[config.mk]
export PLATFORM = ihp-sg13g2
export DESIGN_NAME = load_store_unit_flat
export DESIGN_NICKNAME = d
export VERILOG_FILES = /design/src/rtl/load_store_unit_pkg.sv /design/src/rtl/load_store_unit_if.sv /design/src/rtl/load_store_unit_align.sv /design/src/rtl/load_store_unit.sv /design/src/flat_wrapper.sv
export SDC_FILE = /design/constraint.sdc
export NUM_CORES = 1
export LEC_CHECK = 0
export BUFFER_PORTS_ARGS = -buffer_cell sg13g2_buf_1
export CORE_MARGIN = 24
export CORE_UTILIZATION = 50
export CTS_CLUSTER_SIZE = 5
export DETAILED_ROUTE_END_ITERATION = 12
export PLACE_DENSITY = 0.79
export SKIP_LAST_GASP = 1
export SYNTH_ARGS = -nofsm -noshare
export SYNTH_HDL_FRONTEND = slang
export SYNTH_SLANG_ARGS = --single-unit
[constraint.sdc]
create_clock -name clk -period 1.2 [get_ports clk]
set_input_delay 0 -clock clk [delete_from_list [all_inputs] [get_ports clk]]
set_output_delay 0 -clock clk [all_outputs]
set_load 0.02 [all_outputs]
[src/rtl/load_store_unit_pkg.sv]
// Shared LSU constants: access-size codes, FSM state encoding and size helpers.
package load_store_unit_pkg;

  typedef enum logic [1:0] {
    SZ_BYTE = 2'b00,
    SZ_HALF = 2'b01,
    SZ_WORD = 2'b10
  } lsu_size_e;

  typedef enum logic [1:0] {
    ST_IDLE = 2'd0,
    ST_REQ  = 2'd1,
    ST_WAIT = 2'd2,
    ST_RSP  = 2'd3
  } lsu_state_e;

  // Address bits that must be zero for a naturally aligned access; 2'b11 behaves as word.
  function automatic logic [1:0] size_lsb_mask(input logic [1:0] size);
    case (size)
      SZ_BYTE: size_lsb_mask = 2'b00;
      SZ_HALF: size_lsb_mask = 2'b01;
      default: size_lsb_mask = 2'b11;
    endcase
  endfunction

  function automatic logic [3:0] size_be(input logic [1:0] size);
    case (size)
      SZ_BYTE: size_be = 4'h1;
      SZ_HALF: size_be = 4'h3;
      default: size_be = 4'hF;
    endcase
  endfunction

endpackage

[src/rtl/load_store_unit_if.sv]
// Pipeline-side request/response and DMEM request/grant/response bundle for the LSU.
interface lsu_if #(
  parameter int DATA_W = 32,
  parameter int ADDR_W = 16
);
  localparam int NB = DATA_W / 8;

  logic              halt;
  logic              req_valid;
  logic              req_ready;
  logic              req_store;
  logic [1:0]        req_size;
  logic              req_unsigned;
  logic [ADDR_W-1:0] req_addr;
  logic [DATA_W-1:0] req_wdata;
  logic [4:0]        req_rd;
  logic              stall;

  logic              dmem_req;
  logic              dmem_we;
  logic [ADDR_W-1:0] dmem_addr;
  logic [NB-1:0]     dmem_be;
  logic [DATA_W-1:0] dmem_wdata;
  logic              dmem_gnt;
  logic              dmem_rvalid;
  logic [DATA_W-1:0] dmem_rdata;

  logic              rsp_valid;
  logic [4:0]        rsp_rd;
  logic [DATA_W-1:0] rsp_data;
  logic              rsp_is_load;
  logic              rsp_err;
  logic              rsp_misalign;

  modport slave (
    input  halt, req_valid, req_store, req_size, req_unsigned, req_addr, req_wdata, req_rd,
    input  dmem_gnt, dmem_rvalid, dmem_rdata,
    output req_ready, stall,
    output dmem_req, dmem_we, dmem_addr, dmem_be, dmem_wdata,
    output rsp_valid, rsp_rd, rsp_data, rsp_is_load, rsp_err, rsp_misalign
  );

  modport master (
    output halt, req_valid, req_store, req_size, req_unsigned, req_addr, req_wdata, req_rd,
    output dmem_gnt, dmem_rvalid, dmem_rdata,
    input  req_ready, stall,
    input  dmem_req, dmem_we, dmem_addr, dmem_be, dmem_wdata,
    input  rsp_valid, rsp_rd, rsp_data, rsp_is_load, rsp_err, rsp_misalign
  );
endinterface

[src/rtl/load_store_unit_align.sv]
// lsu_align: combinational byte-lane steering for stores and shift/truncate/extend for loads.
// Offsets arriving here are already aligned to the access size.
module lsu_align
  import load_store_unit_pkg::*;
#(
  parameter int DATA_W = 32,
  localparam int NB    = DATA_W / 8,
  localparam int OFF_W = $clog2(NB)
) (
  input  logic [OFF_W-1:0]  i_off,
  input  logic [1:0]        i_size,
  input  logic              i_unsigned,
  input  logic [DATA_W-1:0] i_wdata,
  input  logic [DATA_W-1:0] i_rdata,
  output logic [NB-1:0]     o_be,
  output logic [DATA_W-1:0] o_wdata,
  output logic [DATA_W-1:0] o_rdata
);

  logic [NB-1:0]     w_be_base;
  logic [DATA_W-1:0] w_shift;

  always_comb begin
    w_be_base      = '0;
    w_be_base[3:0] = size_be(i_size);
    o_be           = w_be_base << i_off;
  end

  // Replicating the low bytes into every lane lets the enables alone pick the target lanes.
  always_comb begin
    o_wdata = '0;
    for (int i = 0; i < NB; i++) begin
      case (i_size)
        SZ_BYTE: o_wdata[8*i +: 8] = i_wdata[7:0];
        SZ_HALF: o_wdata[8*i +: 8] = i_wdata[8*(i%2) +: 8];
        default: o_wdata[8*i +: 8] = i_wdata[8*(i%4) +: 8];
      endcase
    end
  end

  always_comb begin
    w_shift = i_rdata >> {i_off, 3'b000};
    case (i_size)
      SZ_BYTE: o_rdata = i_unsigned ? DATA_W'(w_shift[7:0])  : DATA_W'($signed(w_shift[7:0]));
      SZ_HALF: o_rdata = i_unsigned ? DATA_W'(w_shift[15:0]) : DATA_W'($signed(w_shift[15:0]));
      default: o_rdata = DATA_W'($signed(w_shift[31:0]));
    endcase
  end

endmodule

[src/rtl/load_store_unit.sv]
// Memory-access stage: request/grant/response DMEM master with stall, bus timeout and lane steering.
// Build macro LSU_MISALIGN_TRAP_EN: trap misaligned half/word accesses instead of aligning them.
module load_store_unit
  import load_store_unit_pkg::*;
#(
  parameter int DATA_W         = 32,
  parameter int ADDR_W         = 16,
  parameter int TIMEOUT_CYCLES = 15,
  localparam int NB            = DATA_W / 8,
  localparam int OFF_W         = $clog2(NB),
  localparam int CNT_W         = (TIMEOUT_CYCLES > 1) ? $clog2(TIMEOUT_CYCLES + 1) : 1
) (
  input logic  clk,
  input logic  rst_n,
  lsu_if.slave bus
);

  lsu_state_e        r_state;
  lsu_state_e        w_state_nxt;
  logic              r_store;
  logic [1:0]        r_size;
  logic              r_unsigned;
  logic [ADDR_W-1:0] r_addr;
  logic [DATA_W-1:0] r_wdata;
  logic [4:0]        r_rd;
  logic [CNT_W-1:0]  r_cnt;
  logic [DATA_W-1:0] r_rsp_data;
  logic              r_rsp_is_load;
  logic              r_rsp_err;
  logic              r_rsp_misalign;

  logic              w_accept;
  logic              w_ld_done;
  logic              w_tmo;
  logic              w_tmo_hit;
  logic              w_misalign;
  logic [ADDR_W-1:0] w_addr_al;
  logic [NB-1:0]     w_be;
  logic [DATA_W-1:0] w_wdata;
  logic [DATA_W-1:0] w_ldata;
  logic              w_in_req;
  logic              w_in_rsp;

  assign w_addr_al = bus.req_addr & ~{{(ADDR_W-2){1'b0}}, size_lsb_mask(bus.req_size)};

`ifdef LSU_MISALIGN_TRAP_EN
  assign w_misalign = |(bus.req_addr[1:0] & size_lsb_mask(bus.req_size));
`else
  assign w_misalign = 1'b0;
`endif

  assign w_tmo_hit = (TIMEOUT_CYCLES != 0) && (r_cnt == CNT_W'(TIMEOUT_CYCLES - 1));

  always_ff @(posedge clk or negedge rst_n) begin
    if (!rst_n) r_state <= ST_IDLE;
    else        r_state <= w_state_nxt;
  end

  // A grant without data on the last allowed cycle still times out; otherwise WAIT would outlive the budget.
  always_comb begin
    w_state_nxt = r_state;
    w_accept    = 1'b0;
    w_ld_done   = 1'b0;
    w_tmo       = 1'b0;
    case (r_state)
      ST_IDLE: begin
        if (bus.req_valid && bus.req_ready) begin
          w_accept    = 1'b1;
          w_state_nxt = w_misalign ? ST_RSP : ST_REQ;
        end
      end
      ST_REQ: begin
        if (bus.dmem_gnt && (r_store || bus.dmem_rvalid)) begin
          w_ld_done   = !r_store;
          w_state_nxt = ST_RSP;
        end else if (w_tmo_hit) begin
          w_tmo       = 1'b1;
          w_state_nxt = ST_RSP;
        end else if (bus.dmem_gnt) begin
          w_state_nxt = ST_WAIT;
        end
      end
      ST_WAIT: begin
        if (bus.dmem_rvalid) begin
          w_ld_done   = 1'b1;
          w_state_nxt = ST_RSP;
        end else if (w_tmo_hit) begin
          w_tmo       = 1'b1;
          w_state_nxt = ST_RSP;
        end
      end
      ST_RSP: begin
        if (!bus.halt) w_state_nxt = ST_IDLE;
      end
      default: w_state_nxt = ST_IDLE;
    endcase
  end

  always_ff @(posedge clk or negedge rst_n) begin
    if (!rst_n) begin
      r_store        <= 1'b0;
      r_size         <= 2'b00;
      r_unsigned     <= 1'b0;
      r_addr         <= '0;
      r_wdata        <= '0;
      r_rd           <= '0;
      r_cnt          <= '0;
      r_rsp_data     <= '0;
      r_rsp_is_load  <= 1'b0;
      r_rsp_err      <= 1'b0;
      r_rsp_misalign <= 1'b0;
    end else begin
      if (w_accept) begin
        r_store        <= bus.req_store;
        r_size         <= bus.req_size;
        r_unsigned     <= bus.req_unsigned;
        r_addr         <= w_addr_al;
        r_wdata        <= bus.req_wdata;
        r_rd           <= bus.req_rd;
        r_cnt          <= '0;
        r_rsp_data     <= '0;
        r_rsp_is_load  <= 1'b0;
        r_rsp_err      <= 1'b0;
        r_rsp_misalign <= w_misalign;
      end else if (r_state == ST_REQ || r_state == ST_WAIT) begin
        r_cnt <= r_cnt + CNT_W'(1);
      end
      if (w_ld_done) begin
        r_rsp_data    <= w_ldata;
        r_rsp_is_load <= 1'b1;
      end
      if (w_tmo) r_rsp_err <= 1'b1;
    end
  end

  lsu_align #(.DATA_W(DATA_W)) u_align (
    .i_off      (r_addr[OFF_W-1:0]),
    .i_size     (r_size),
    .i_unsigned (r_unsigned),
    .i_wdata    (r_wdata),
    .i_rdata    (bus.dmem_rdata),
    .o_be       (w_be),
    .o_wdata    (w_wdata),
    .o_rdata    (w_ldata)
  );

  assign w_in_req = (r_state == ST_REQ);
  assign w_in_rsp = (r_state == ST_RSP);

  assign bus.req_ready    = (r_state == ST_IDLE) && !bus.halt;
  assign bus.stall        = (r_state != ST_IDLE);
  assign bus.dmem_req     = w_in_req;
  assign bus.dmem_we      = w_in_req && r_store;
  assign bus.dmem_addr    = w_in_req ? {r_addr[ADDR_W-1:OFF_W], {OFF_W{1'b0}}} : '0;
  assign bus.dmem_be      = w_in_req ? w_be : '0;
  assign bus.dmem_wdata   = w_in_req ? w_wdata : '0;
  assign bus.rsp_valid    = w_in_rsp;
  assign bus.rsp_rd       = w_in_rsp ? r_rd : '0;
  assign bus.rsp_data     = w_in_rsp ? r_rsp_data : '0;
  assign bus.rsp_is_load  = w_in_rsp && r_rsp_is_load;
  assign bus.rsp_err      = w_in_rsp && r_rsp_err;
  assign bus.rsp_misalign = w_in_rsp && r_rsp_misalign;

endmodule

[src/flat_wrapper.sv]
// flat-port wrapper written by rule: the top's interface ports become plain ports
module load_store_unit_flat import load_store_unit_pkg::*;
#(
  parameter int DATA_W         = 32,
  parameter int ADDR_W         = 16,
  parameter int TIMEOUT_CYCLES = 15,
  localparam int NB            = DATA_W / 8,
  localparam int OFF_W         = $clog2(NB),
  localparam int CNT_W         = (TIMEOUT_CYCLES > 1) ? $clog2(TIMEOUT_CYCLES + 1) : 1
)
  (clk, rst_n, bus_halt, bus_req_valid, bus_req_store, bus_req_size, bus_req_unsigned, bus_req_addr, bus_req_wdata, bus_req_rd, bus_dmem_gnt, bus_dmem_rvalid, bus_dmem_rdata, bus_req_ready, bus_stall, bus_dmem_req, bus_dmem_we, bus_dmem_addr, bus_dmem_be, bus_dmem_wdata, bus_rsp_valid, bus_rsp_rd, bus_rsp_data, bus_rsp_is_load, bus_rsp_err, bus_rsp_misalign);
  lsu_if #(.DATA_W(DATA_W), .ADDR_W(ADDR_W)) bus_i ();
  input logic clk;
  input logic rst_n;
  input wire logic [$bits(bus_i.halt)-1:0] bus_halt;
  input wire logic [$bits(bus_i.req_valid)-1:0] bus_req_valid;
  input wire logic [$bits(bus_i.req_store)-1:0] bus_req_store;
  input wire logic [$bits(bus_i.req_size)-1:0] bus_req_size;
  input wire logic [$bits(bus_i.req_unsigned)-1:0] bus_req_unsigned;
  input wire logic [$bits(bus_i.req_addr)-1:0] bus_req_addr;
  input wire logic [$bits(bus_i.req_wdata)-1:0] bus_req_wdata;
  input wire logic [$bits(bus_i.req_rd)-1:0] bus_req_rd;
  input wire logic [$bits(bus_i.dmem_gnt)-1:0] bus_dmem_gnt;
  input wire logic [$bits(bus_i.dmem_rvalid)-1:0] bus_dmem_rvalid;
  input wire logic [$bits(bus_i.dmem_rdata)-1:0] bus_dmem_rdata;
  output wire logic [$bits(bus_i.req_ready)-1:0] bus_req_ready;
  output wire logic [$bits(bus_i.stall)-1:0] bus_stall;
  output wire logic [$bits(bus_i.dmem_req)-1:0] bus_dmem_req;
  output wire logic [$bits(bus_i.dmem_we)-1:0] bus_dmem_we;
  output wire logic [$bits(bus_i.dmem_addr)-1:0] bus_dmem_addr;
  output wire logic [$bits(bus_i.dmem_be)-1:0] bus_dmem_be;
  output wire logic [$bits(bus_i.dmem_wdata)-1:0] bus_dmem_wdata;
  output wire logic [$bits(bus_i.rsp_valid)-1:0] bus_rsp_valid;
  output wire logic [$bits(bus_i.rsp_rd)-1:0] bus_rsp_rd;
  output wire logic [$bits(bus_i.rsp_data)-1:0] bus_rsp_data;
  output wire logic [$bits(bus_i.rsp_is_load)-1:0] bus_rsp_is_load;
  output wire logic [$bits(bus_i.rsp_err)-1:0] bus_rsp_err;
  output wire logic [$bits(bus_i.rsp_misalign)-1:0] bus_rsp_misalign;
  assign bus_i.halt = bus_halt;
  assign bus_i.req_valid = bus_req_valid;
  assign bus_i.req_store = bus_req_store;
  assign bus_i.req_size = bus_req_size;
  assign bus_i.req_unsigned = bus_req_unsigned;
  assign bus_i.req_addr = bus_req_addr;
  assign bus_i.req_wdata = bus_req_wdata;
  assign bus_i.req_rd = bus_req_rd;
  assign bus_i.dmem_gnt = bus_dmem_gnt;
  assign bus_i.dmem_rvalid = bus_dmem_rvalid;
  assign bus_i.dmem_rdata = bus_dmem_rdata;
  assign bus_req_ready = bus_i.req_ready;
  assign bus_stall = bus_i.stall;
  assign bus_dmem_req = bus_i.dmem_req;
  assign bus_dmem_we = bus_i.dmem_we;
  assign bus_dmem_addr = bus_i.dmem_addr;
  assign bus_dmem_be = bus_i.dmem_be;
  assign bus_dmem_wdata = bus_i.dmem_wdata;
  assign bus_rsp_valid = bus_i.rsp_valid;
  assign bus_rsp_rd = bus_i.rsp_rd;
  assign bus_rsp_data = bus_i.rsp_data;
  assign bus_rsp_is_load = bus_i.rsp_is_load;
  assign bus_rsp_err = bus_i.rsp_err;
  assign bus_rsp_misalign = bus_i.rsp_misalign;
  load_store_unit #(.DATA_W(DATA_W), .ADDR_W(ADDR_W), .TIMEOUT_CYCLES(TIMEOUT_CYCLES)) u_core (.clk(clk), .rst_n(rst_n), .bus(bus_i));
endmodule
==> results of run 1 <==
[power groups by stage]
stage	registers [uW]	clock network (uW)	logic [uW]
5_1_grt	7550	3230	7220
3_3_place_gp	7300	0	5560
6_report	7420	3080	6690
4_1_cts	7330	3090	6020
3_5_place_dp	7330	0	5770
2_1_floorplan	7000	0	4220
[state kept, by name, summed over array words and instances, names as in the netlist]
signal / count
u_core.r_cnt: 4
u_core.r_rsp_data: 32
u_core.r_state: 2
u_core.r_rsp_is_load: 1
u_core.r_rd: 5
u_core.r_addr: 16
u_core.r_unsigned: 1
u_core.r_rsp_err: 1
u_core.r_wdata: 32
u_core.r_size: 2
u_core.r_store: 1
[cell usage in the layout, fill, tap and decap left out, types with 18 or more instances in the layout]
cell / n
sg13g2_a21oi_1: 47
sg13g2_buf_4: 21
sg13g2_nor2b_1: 18
sg13g2_nand2_1: 106
sg13g2_dfrbpq_1: 93
sg13g2_inv_1: 27
sg13g2_o21ai_1: 35
sg13g2_nor2_1: 21
sg13g2_buf_1: 200
sg13g2_and2_1: 62
sg13g2_mux2_1: 64
sg13g2_dlygate4sd3_1: 69
sg13g2_buf_2: 50
sg13g2_a22oi_1: 25
[per-stage QoR]
step / hold slack (ns) / setup slack [ns]
4_1_cts: 0.00379 / -0.0154
3_5_place_dp: 0.177 / -0.0178
6_report: 0.0217 / 0.00953
3_3_place_gp: 0.181 / 0.0474
5_1_grt: 0.0160 / -0.0680
2_1_floorplan: 0.0585 / 0.159
[kinds of logic after synthesis]
family	Yosys count	synth area share, %
other	1	0.0735
buffers and inverters	68	6.82
muxes	65	12.1
AOI/OAI and AO/OA	115	11.3
xor gates and xnor gates	4	0.588
DFF	97	48.1
and+or+nand+nor	252	21.0
[per-layer routing]
layer   vias up  track usage (%)
Metal4       16             1.04
Metal1     2743                -
Metal3      361             17.0
Metal5        -                0
Metal2     2762             26.4
[timing repair]
item / in CTS / in global routing
hold buffers: 69 / 0
endpoints found under the setup margin: 64 / 106
endpoints found under the hold margin: 68 / 0
pin swaps: 0 / 6
setup buffers: 0 / 6
resized for setup: 30 / 65
[path summary, 6_finish.rpt]
| check | startpoint | end | slack [ns] | cells after the start |
|---|---|---|---|---|
| min in group asynchronous | rst_n | u_core.r_addr[8] | 0.05 | 1 |
| worst max register to register | u_core.r_state[1] | u_core.r_wdata[29] | 0.04 | 5 |
| worst max-delay path | u_core.r_size[1] | bus_dmem_wdata[11] | 0.01 | 5 |
| worst min-delay path | bus_dmem_rdata[16] | u_core.r_rsp_data[8] | 0.02 | 5 |
| max in group asynchronous | rst_n | u_core.r_rsp_data[28] | 0.74 | 4 |
| worst min register to register | u_core.r_rsp_err | u_core.r_rsp_err | 0.29 | 2 |
[worst reg2reg max path, stage delays in order (launching register included)]
cell and delay (ns):
sg13g2_dfrbpq_2 0.20, sg13g2_or2_1 0.16, sg13g2_nor2_2 0.13, sg13g2_buf_2 0.17
sg13g2_buf_2 0.18, sg13g2_mux2_1 0.20
[cell type report]
class | count | area (um^2)
fill | 771 | 5210
clock inverter | 15 | 81.6
clock buffer | 17 | 749
inverter | 14 | 79.8
sequential | 97 | 4760
tie | 3 | 21.8
timing repair buffer | 354 | 3670
multi-input combinational | 436 | 4500
==> results.md, run 1 <==
* Result of the run: complete, but fails checks
* Failing checks: max-fanout violations
* Placed cell area at 11,500 um^2
* Buffer cell driving the clock tree root: sg13g2_buf_8
* Number of CTS-inserted buffers at 17
* Number of search-and-repair iterations in the first detailed-routing pass at 5
* Slowest Stage Delay on Critical Path at 0.22 ns
* Wire length reported by the detailed router at 31,500 um
* Worst-path cell chain: buf_2 > nor2_2 > nand2_1 > a21oi_1 > buf_2
* Delay-heaviest family, CP: simple AND/OR/NAND/NOR gates
* Antenna diode instance count at 0
* Top Metal Used: Metal5
* Horiz. Die Dim at 189 um
* Startpoint-to-endpoint class of the critical path: flip-flop to output pin
* TritonCTS clock tree: done
* Total routed wire length on the Metal2 layer at 15,000 um
* Kind of path behind the tightest hold check: input port to flip-flop
* Final core utilization at 72.7%
* Net Sw Frac at 32.6%
* Worst-margin pin slew at 0.311 ns
* Max-cap viol count at 0
* Remaining number of nets flagged by the antenna check after routing at 0
* Clock sink total at 97
* LEAKAGE at 0.462 uW
* Kind of launch point of the worst setup path: flip-flop
* Cell type with the highest aggregate area in the netlist: sg13g2_dfrbpq_1
* Maximum level of the CTS H-tree at 4
* Cell Int Power at 11,600 uW
* Avg Inst Size Synth at 16.4 um^2
* Power share of the sequential group at 43.2%
* Max Slew Vio Count at 0
* Number of antenna violations at the first check in global routing at 0
* Setup repair after global routing missed its margin: yes
* Share of the synthesized area in the top cell type at 48.1%
* Critical Path End Type: output pin
* Max Fclk at 840 MHz
* Areal power density over the cells at 1240 nW/um^2
* Top-level I/O count at 192
* Setup Total Neg Slack at 0 ns
* Total setup violations reported at the end of the flow at 0
* Min Tclk post-route at 1.19 ns
* CORE AREA at 19,100 um^2
* Highest ir drop seen on vdd at 21.2 mV
* Slowest cell on the critical path: sg13g2_dfrbpq_2
* Amount of wire on Metal3 after detailed routing at 13,900 um
* Most frequently used cell type in the post-synthesis netlist: sg13g2_nand2_1
* Final-report hold violation count at 0
* Crit path max fanout at 8
* First DRT Iteration DRCs at 488
* Slew margin rel. at 87.6%
* Number of tap instances at 0
* Number of I/O port buffers at 188
* Part of the total power dissipated in combinational logic at 38.9%
* Total Power Consumption at 17,200 uW
* Portion of the post-synthesis area used by sequential elements at 48.1%
* GPL Wtd Cong at 0.609
* Total overflow reported by the global router at 0
* Final Skew at 0.00754 ns
* Global-route usage over all layers at 10.8%
* Final Cycle Share at 99.2%
* Via count of the first global-routing pass at 5,755
* Largest net degree at the start of global routing at 17
* Final std cells w/o fill at 936
* Bufs and invs on worst path at 2
* Remaining routing DRC violations at 0
* Clock network power share at 17.9%
* Worst-skew pair later-pin latency at 0.29 ns
* Wire length of the first global-routing pass at 43,400 um
* Maximum clock insertion buffer count at 2
* Required arrival time at the worst endpoint at 1.20 ns
* Initial cell density of the core at 51.8%
* Summed instance area of the synthesized netlist at 9870 um^2
* Detail Route Metal4 WL at 2560 um
* Worst endpoint data arrival time at 1.19 ns
* Routed len/inst at 33.7 um
* Post-synthesis instance total at 602
* Most numerous cell on the critical path: sg13g2_buf_2
* Seq cells post-synth at 97
* Syn-to-layout area delta at 40.4%
* Most common library cells after synthesis: sg13g2_nand2_1 (107), sg13g2_dfrbpq_1 (97), sg13g2_and2_1 (65)
* Area of all placed cells without fillers at 13,900 um^2
* Number of warning messages in the yosys log at 1
* Dpl hpwl at 20,800 um
* Std cell rows at 36
* Die Area at 35,500 um^2
* Pins over their fanout limit at 1
* Ranking of synthesized cells by area: sg13g2_dfrbpq_1 (48%), sg13g2_mux2_1 (12%), sg13g2_nand2_1 (7.9%)
* Clock transition at the registers of the reported paths at 0.03 ns
* Die height at 189 um
* Count of different cell masters after synthesis at 31
* Placed cell count at 829
* Total net switching power at 5610 uW
* Ratio of cells with drive above 1 in the final layout at 13.6%
* Main flop type after synthesis: sg13g2_dfrbpq_1
* Vias per cell at 6.28
* Via count at 5,882
* Final net count at 1,018
Note: power is estimated with default switching activity, not from simulation.
==> inputs of run 2 (changes only) <==
clock period = 1.1 ns   (was 1.2 ns; I/O delays follow)
==> results.md, run 2 (synthesized netlist as in run 1, its figures left out) <==
* Number of antenna violations at the first check in global routing at 0
* Total overflow reported by the global router at 0
* Std cell rows at 36
* LEAKAGE at 0.428 uW
* Critical Path End Type: flip-flop
* Initial cell density of the core at 51.8%
* Ratio of cells with drive above 1 in the final layout at 24.3%
* Horiz. Die Dim at 189 um
* Setup Total Neg Slack at -0.581 ns
* Total setup violations reported at the end of the flow at 25
* Biggest registers after layout: u_core.r_rsp_data x32, u_core.r_wdata x32, u_core.r_addr x16
* Amount of wire on Metal3 after detailed routing at 15,000 um
* Detail Route Metal4 WL at 3140 um
* Number of CTS-inserted buffers at 17
* Final net count at 1,041
* Dpl hpwl at 20,900 um
* Min Tclk post-route at 1.33 ns
* Worst-margin pin slew at 0.342 ns
* Max-cap viol count at 0
* Remaining number of nets flagged by the antenna check after routing at 0
* Clock transition at the registers of the reported paths at 0.03 ns
* Slowest Stage Delay on Critical Path at 0.20 ns
* Syn-to-layout area delta at 54.7%
* Final Cycle Share at 120%
* Setup repair after global routing missed its margin: yes
* Highest ir drop seen on vdd at 24.3 mV
* Worst endpoint data arrival time at 1.48 ns
* GPL Wtd Cong at 0.601
* Commonest cells after routing, fill and taps aside: sg13g2_buf_1 (157), sg13g2_nand2_1 (95), sg13g2_dfrbpq_1 (91)
* Worst-path cell chain: buf_1 > xor2_1 > and2_1 > nand3_1 > xor2_1 > nor2_1
* Remaining routing DRC violations at 0
* First DRT Iteration DRCs at 551
* Largest net degree at the start of global routing at 17
* Die height at 189 um
* Global-route usage over all layers at 11.5%
* Via count of the first global-routing pass at 5,942
* Slowest cell on the critical path: sg13g2_dfrbpq_2
* CORE AREA at 19,100 um^2
* Startpoint-to-endpoint class of the critical path: flip-flop to flip-flop
* Die Area at 35,500 um^2
* Number of search-and-repair iterations in the first detailed-routing pass at 4
* Maximum clock insertion buffer count at 2
* Max Slew Vio Count at 0
* Setup WS post-layout at -0.225 ns
* Final Skew at 0.00596 ns
* Wire length of the first global-routing pass at 46,100 um
* Seq. cell area at 4760 um^2
* Required arrival time at the worst endpoint at 1.25 ns
* Number of fillers in the final layout at 627
* Failing checks: max-fanout violations, negative setup slack
* Vias per cell at 6.50
* Routed len/inst at 37.0 um
* Areal power density over the cells at 1400 nW/um^2
* Buffer cell driving the clock tree root: sg13g2_buf_8
* Total routed wire length on the Metal2 layer at 17,300 um
* Kind of path behind the tightest hold check: input port to flip-flop
* Slew margin rel. at 86.4%
* Number of tap instances at 0
* Result of the run: complete, but fails checks
* Crit path max fanout at 7
* Clock sink total at 97
* Wire length reported by the detailed router at 35,400 um
* Number of I/O port buffers at 188
* Pins over their fanout limit at 1
* Kind of launch point of the worst setup path: flip-flop
* Worst hold slack at 0.0249 ns
* Commonest non-fill, non-tap cell in the layout: sg13g2_buf_1
* Final-report hold violation count at 0
* Top-level I/O count at 192
* Most numerous cell on the critical path: sg13g2_xor2_1
* TritonCTS clock tree: done
* Max Fclk at 755 MHz
* Maximum level of the CTS H-tree at 4
* Worst-skew pair later-pin latency at 0.30 ns
* Via count at 6,229
* Area used by multi-input combinational logic at 4660 um^2
* Antenna diode instance count at 0
-- run 2: cell count changes in the layout (fill, tap and decap cells not counted), moves of 11 or more --
cell and delta:
sg13g2_buf_2 +27, sg13g2_nand2_1 -11, sg13g2_buf_4 -14, sg13g2_a21oi_2 +18, sg13g2_a21oi_1 -18, sg13g2_buf_8 +44
sg13g2_nand2_2 +11, sg13g2_buf_16 +11, sg13g2_buf_1 -43
-- run 2: layout make-up --
type | count | share of cell area (%)
clock buffers | 17 | 4.91
clock inverters | 15 | 0.535
inverters | 14 | 0.618
multi-input cells | 436 | 30.5
flip-flops and latches | 97 | 31.2
tie cells | 3 | 0.143
repair buffers | 377 | 32.1
-- run 2: power breakdown --
group / switching, uW / internal [uW] / total, uW
clock: 1170 / 2220 / 3390
combinational: 4860 / 4980 / 9840
sequential: 1000 / 7190 / 8200
-- run 2: worst paths after layout --
check / cells after the start / slack, ns / from / to
hold reg to reg: 2 / 0.29 / u_core.r_rsp_data[2] / u_core.r_rsp_data[2]
setup / recovery: 6 / -0.23 / u_core.r_state[1] / u_core.r_cnt[3]
min in group asynchronous: 1 / 0.11 / rst_n / u_core.r_wdata[4]
hold / removal: 5 / 0.02 / bus_dmem_rdata[17] / u_core.r_rsp_data[9]
max in group asynchronous: 3 / 0.50 / rst_n / u_core.r_size[0]
setup reg to reg: 6 / -0.23 / u_core.r_state[1] / u_core.r_cnt[3]
-- run 2: metal layers --
| metal | track usage, % | part of all wire (%) | vias to the layer above |
|---|---|---|---|
| Metal1 | - | - | 2789 |
| Metal5 | 0 | 0.068 | - |
| Metal2 | 29.0 | 49 | 3015 |
| Metal3 | 17.3 | 42 | 419 |
| Metal4 | 1.13 | 8.9 | 6 |
-- run 2: timing repair --
item                                   in CTS  in global routing
setup endpoints to repair                 111                157
setup buffers                              11                 19
pin swaps                                   4                 36
endpoints found under the hold margin      66                  0
resized for setup                         105                154
hold buffers                               67                  0
-- run 2: worst max-delay path, delay by kind of cell (launching register included) --
kind	cells	cell delay, ns
buf+inv	1	0.16
xor+xnor	2	0.35
flops	1	0.20
simple gates	3	0.48
-- run 2: stage by stage --
| stage | worst slack, ns | std cells | cell area [um^2] | util [%] | power, uW |
|---|---|---|---|---|---|
| after floorplan | 0.0592 | 604 | 9890 | - | 12200 |
| after global placement | 0.0262 | 840 | 11600 | 61.0 | 14300 |
| after detailed placement | -0.0398 | 840 | 11600 | 61.0 | 14500 |
| after CTS | 0.000279 | 947 | 14000 | 73.4 | 18700 |
| after global routing | -0.293 | 959 | 15300 | 80.1 | 22300 |
| final | -0.225 | 959 | 15300 | 80.1 | 21400 |
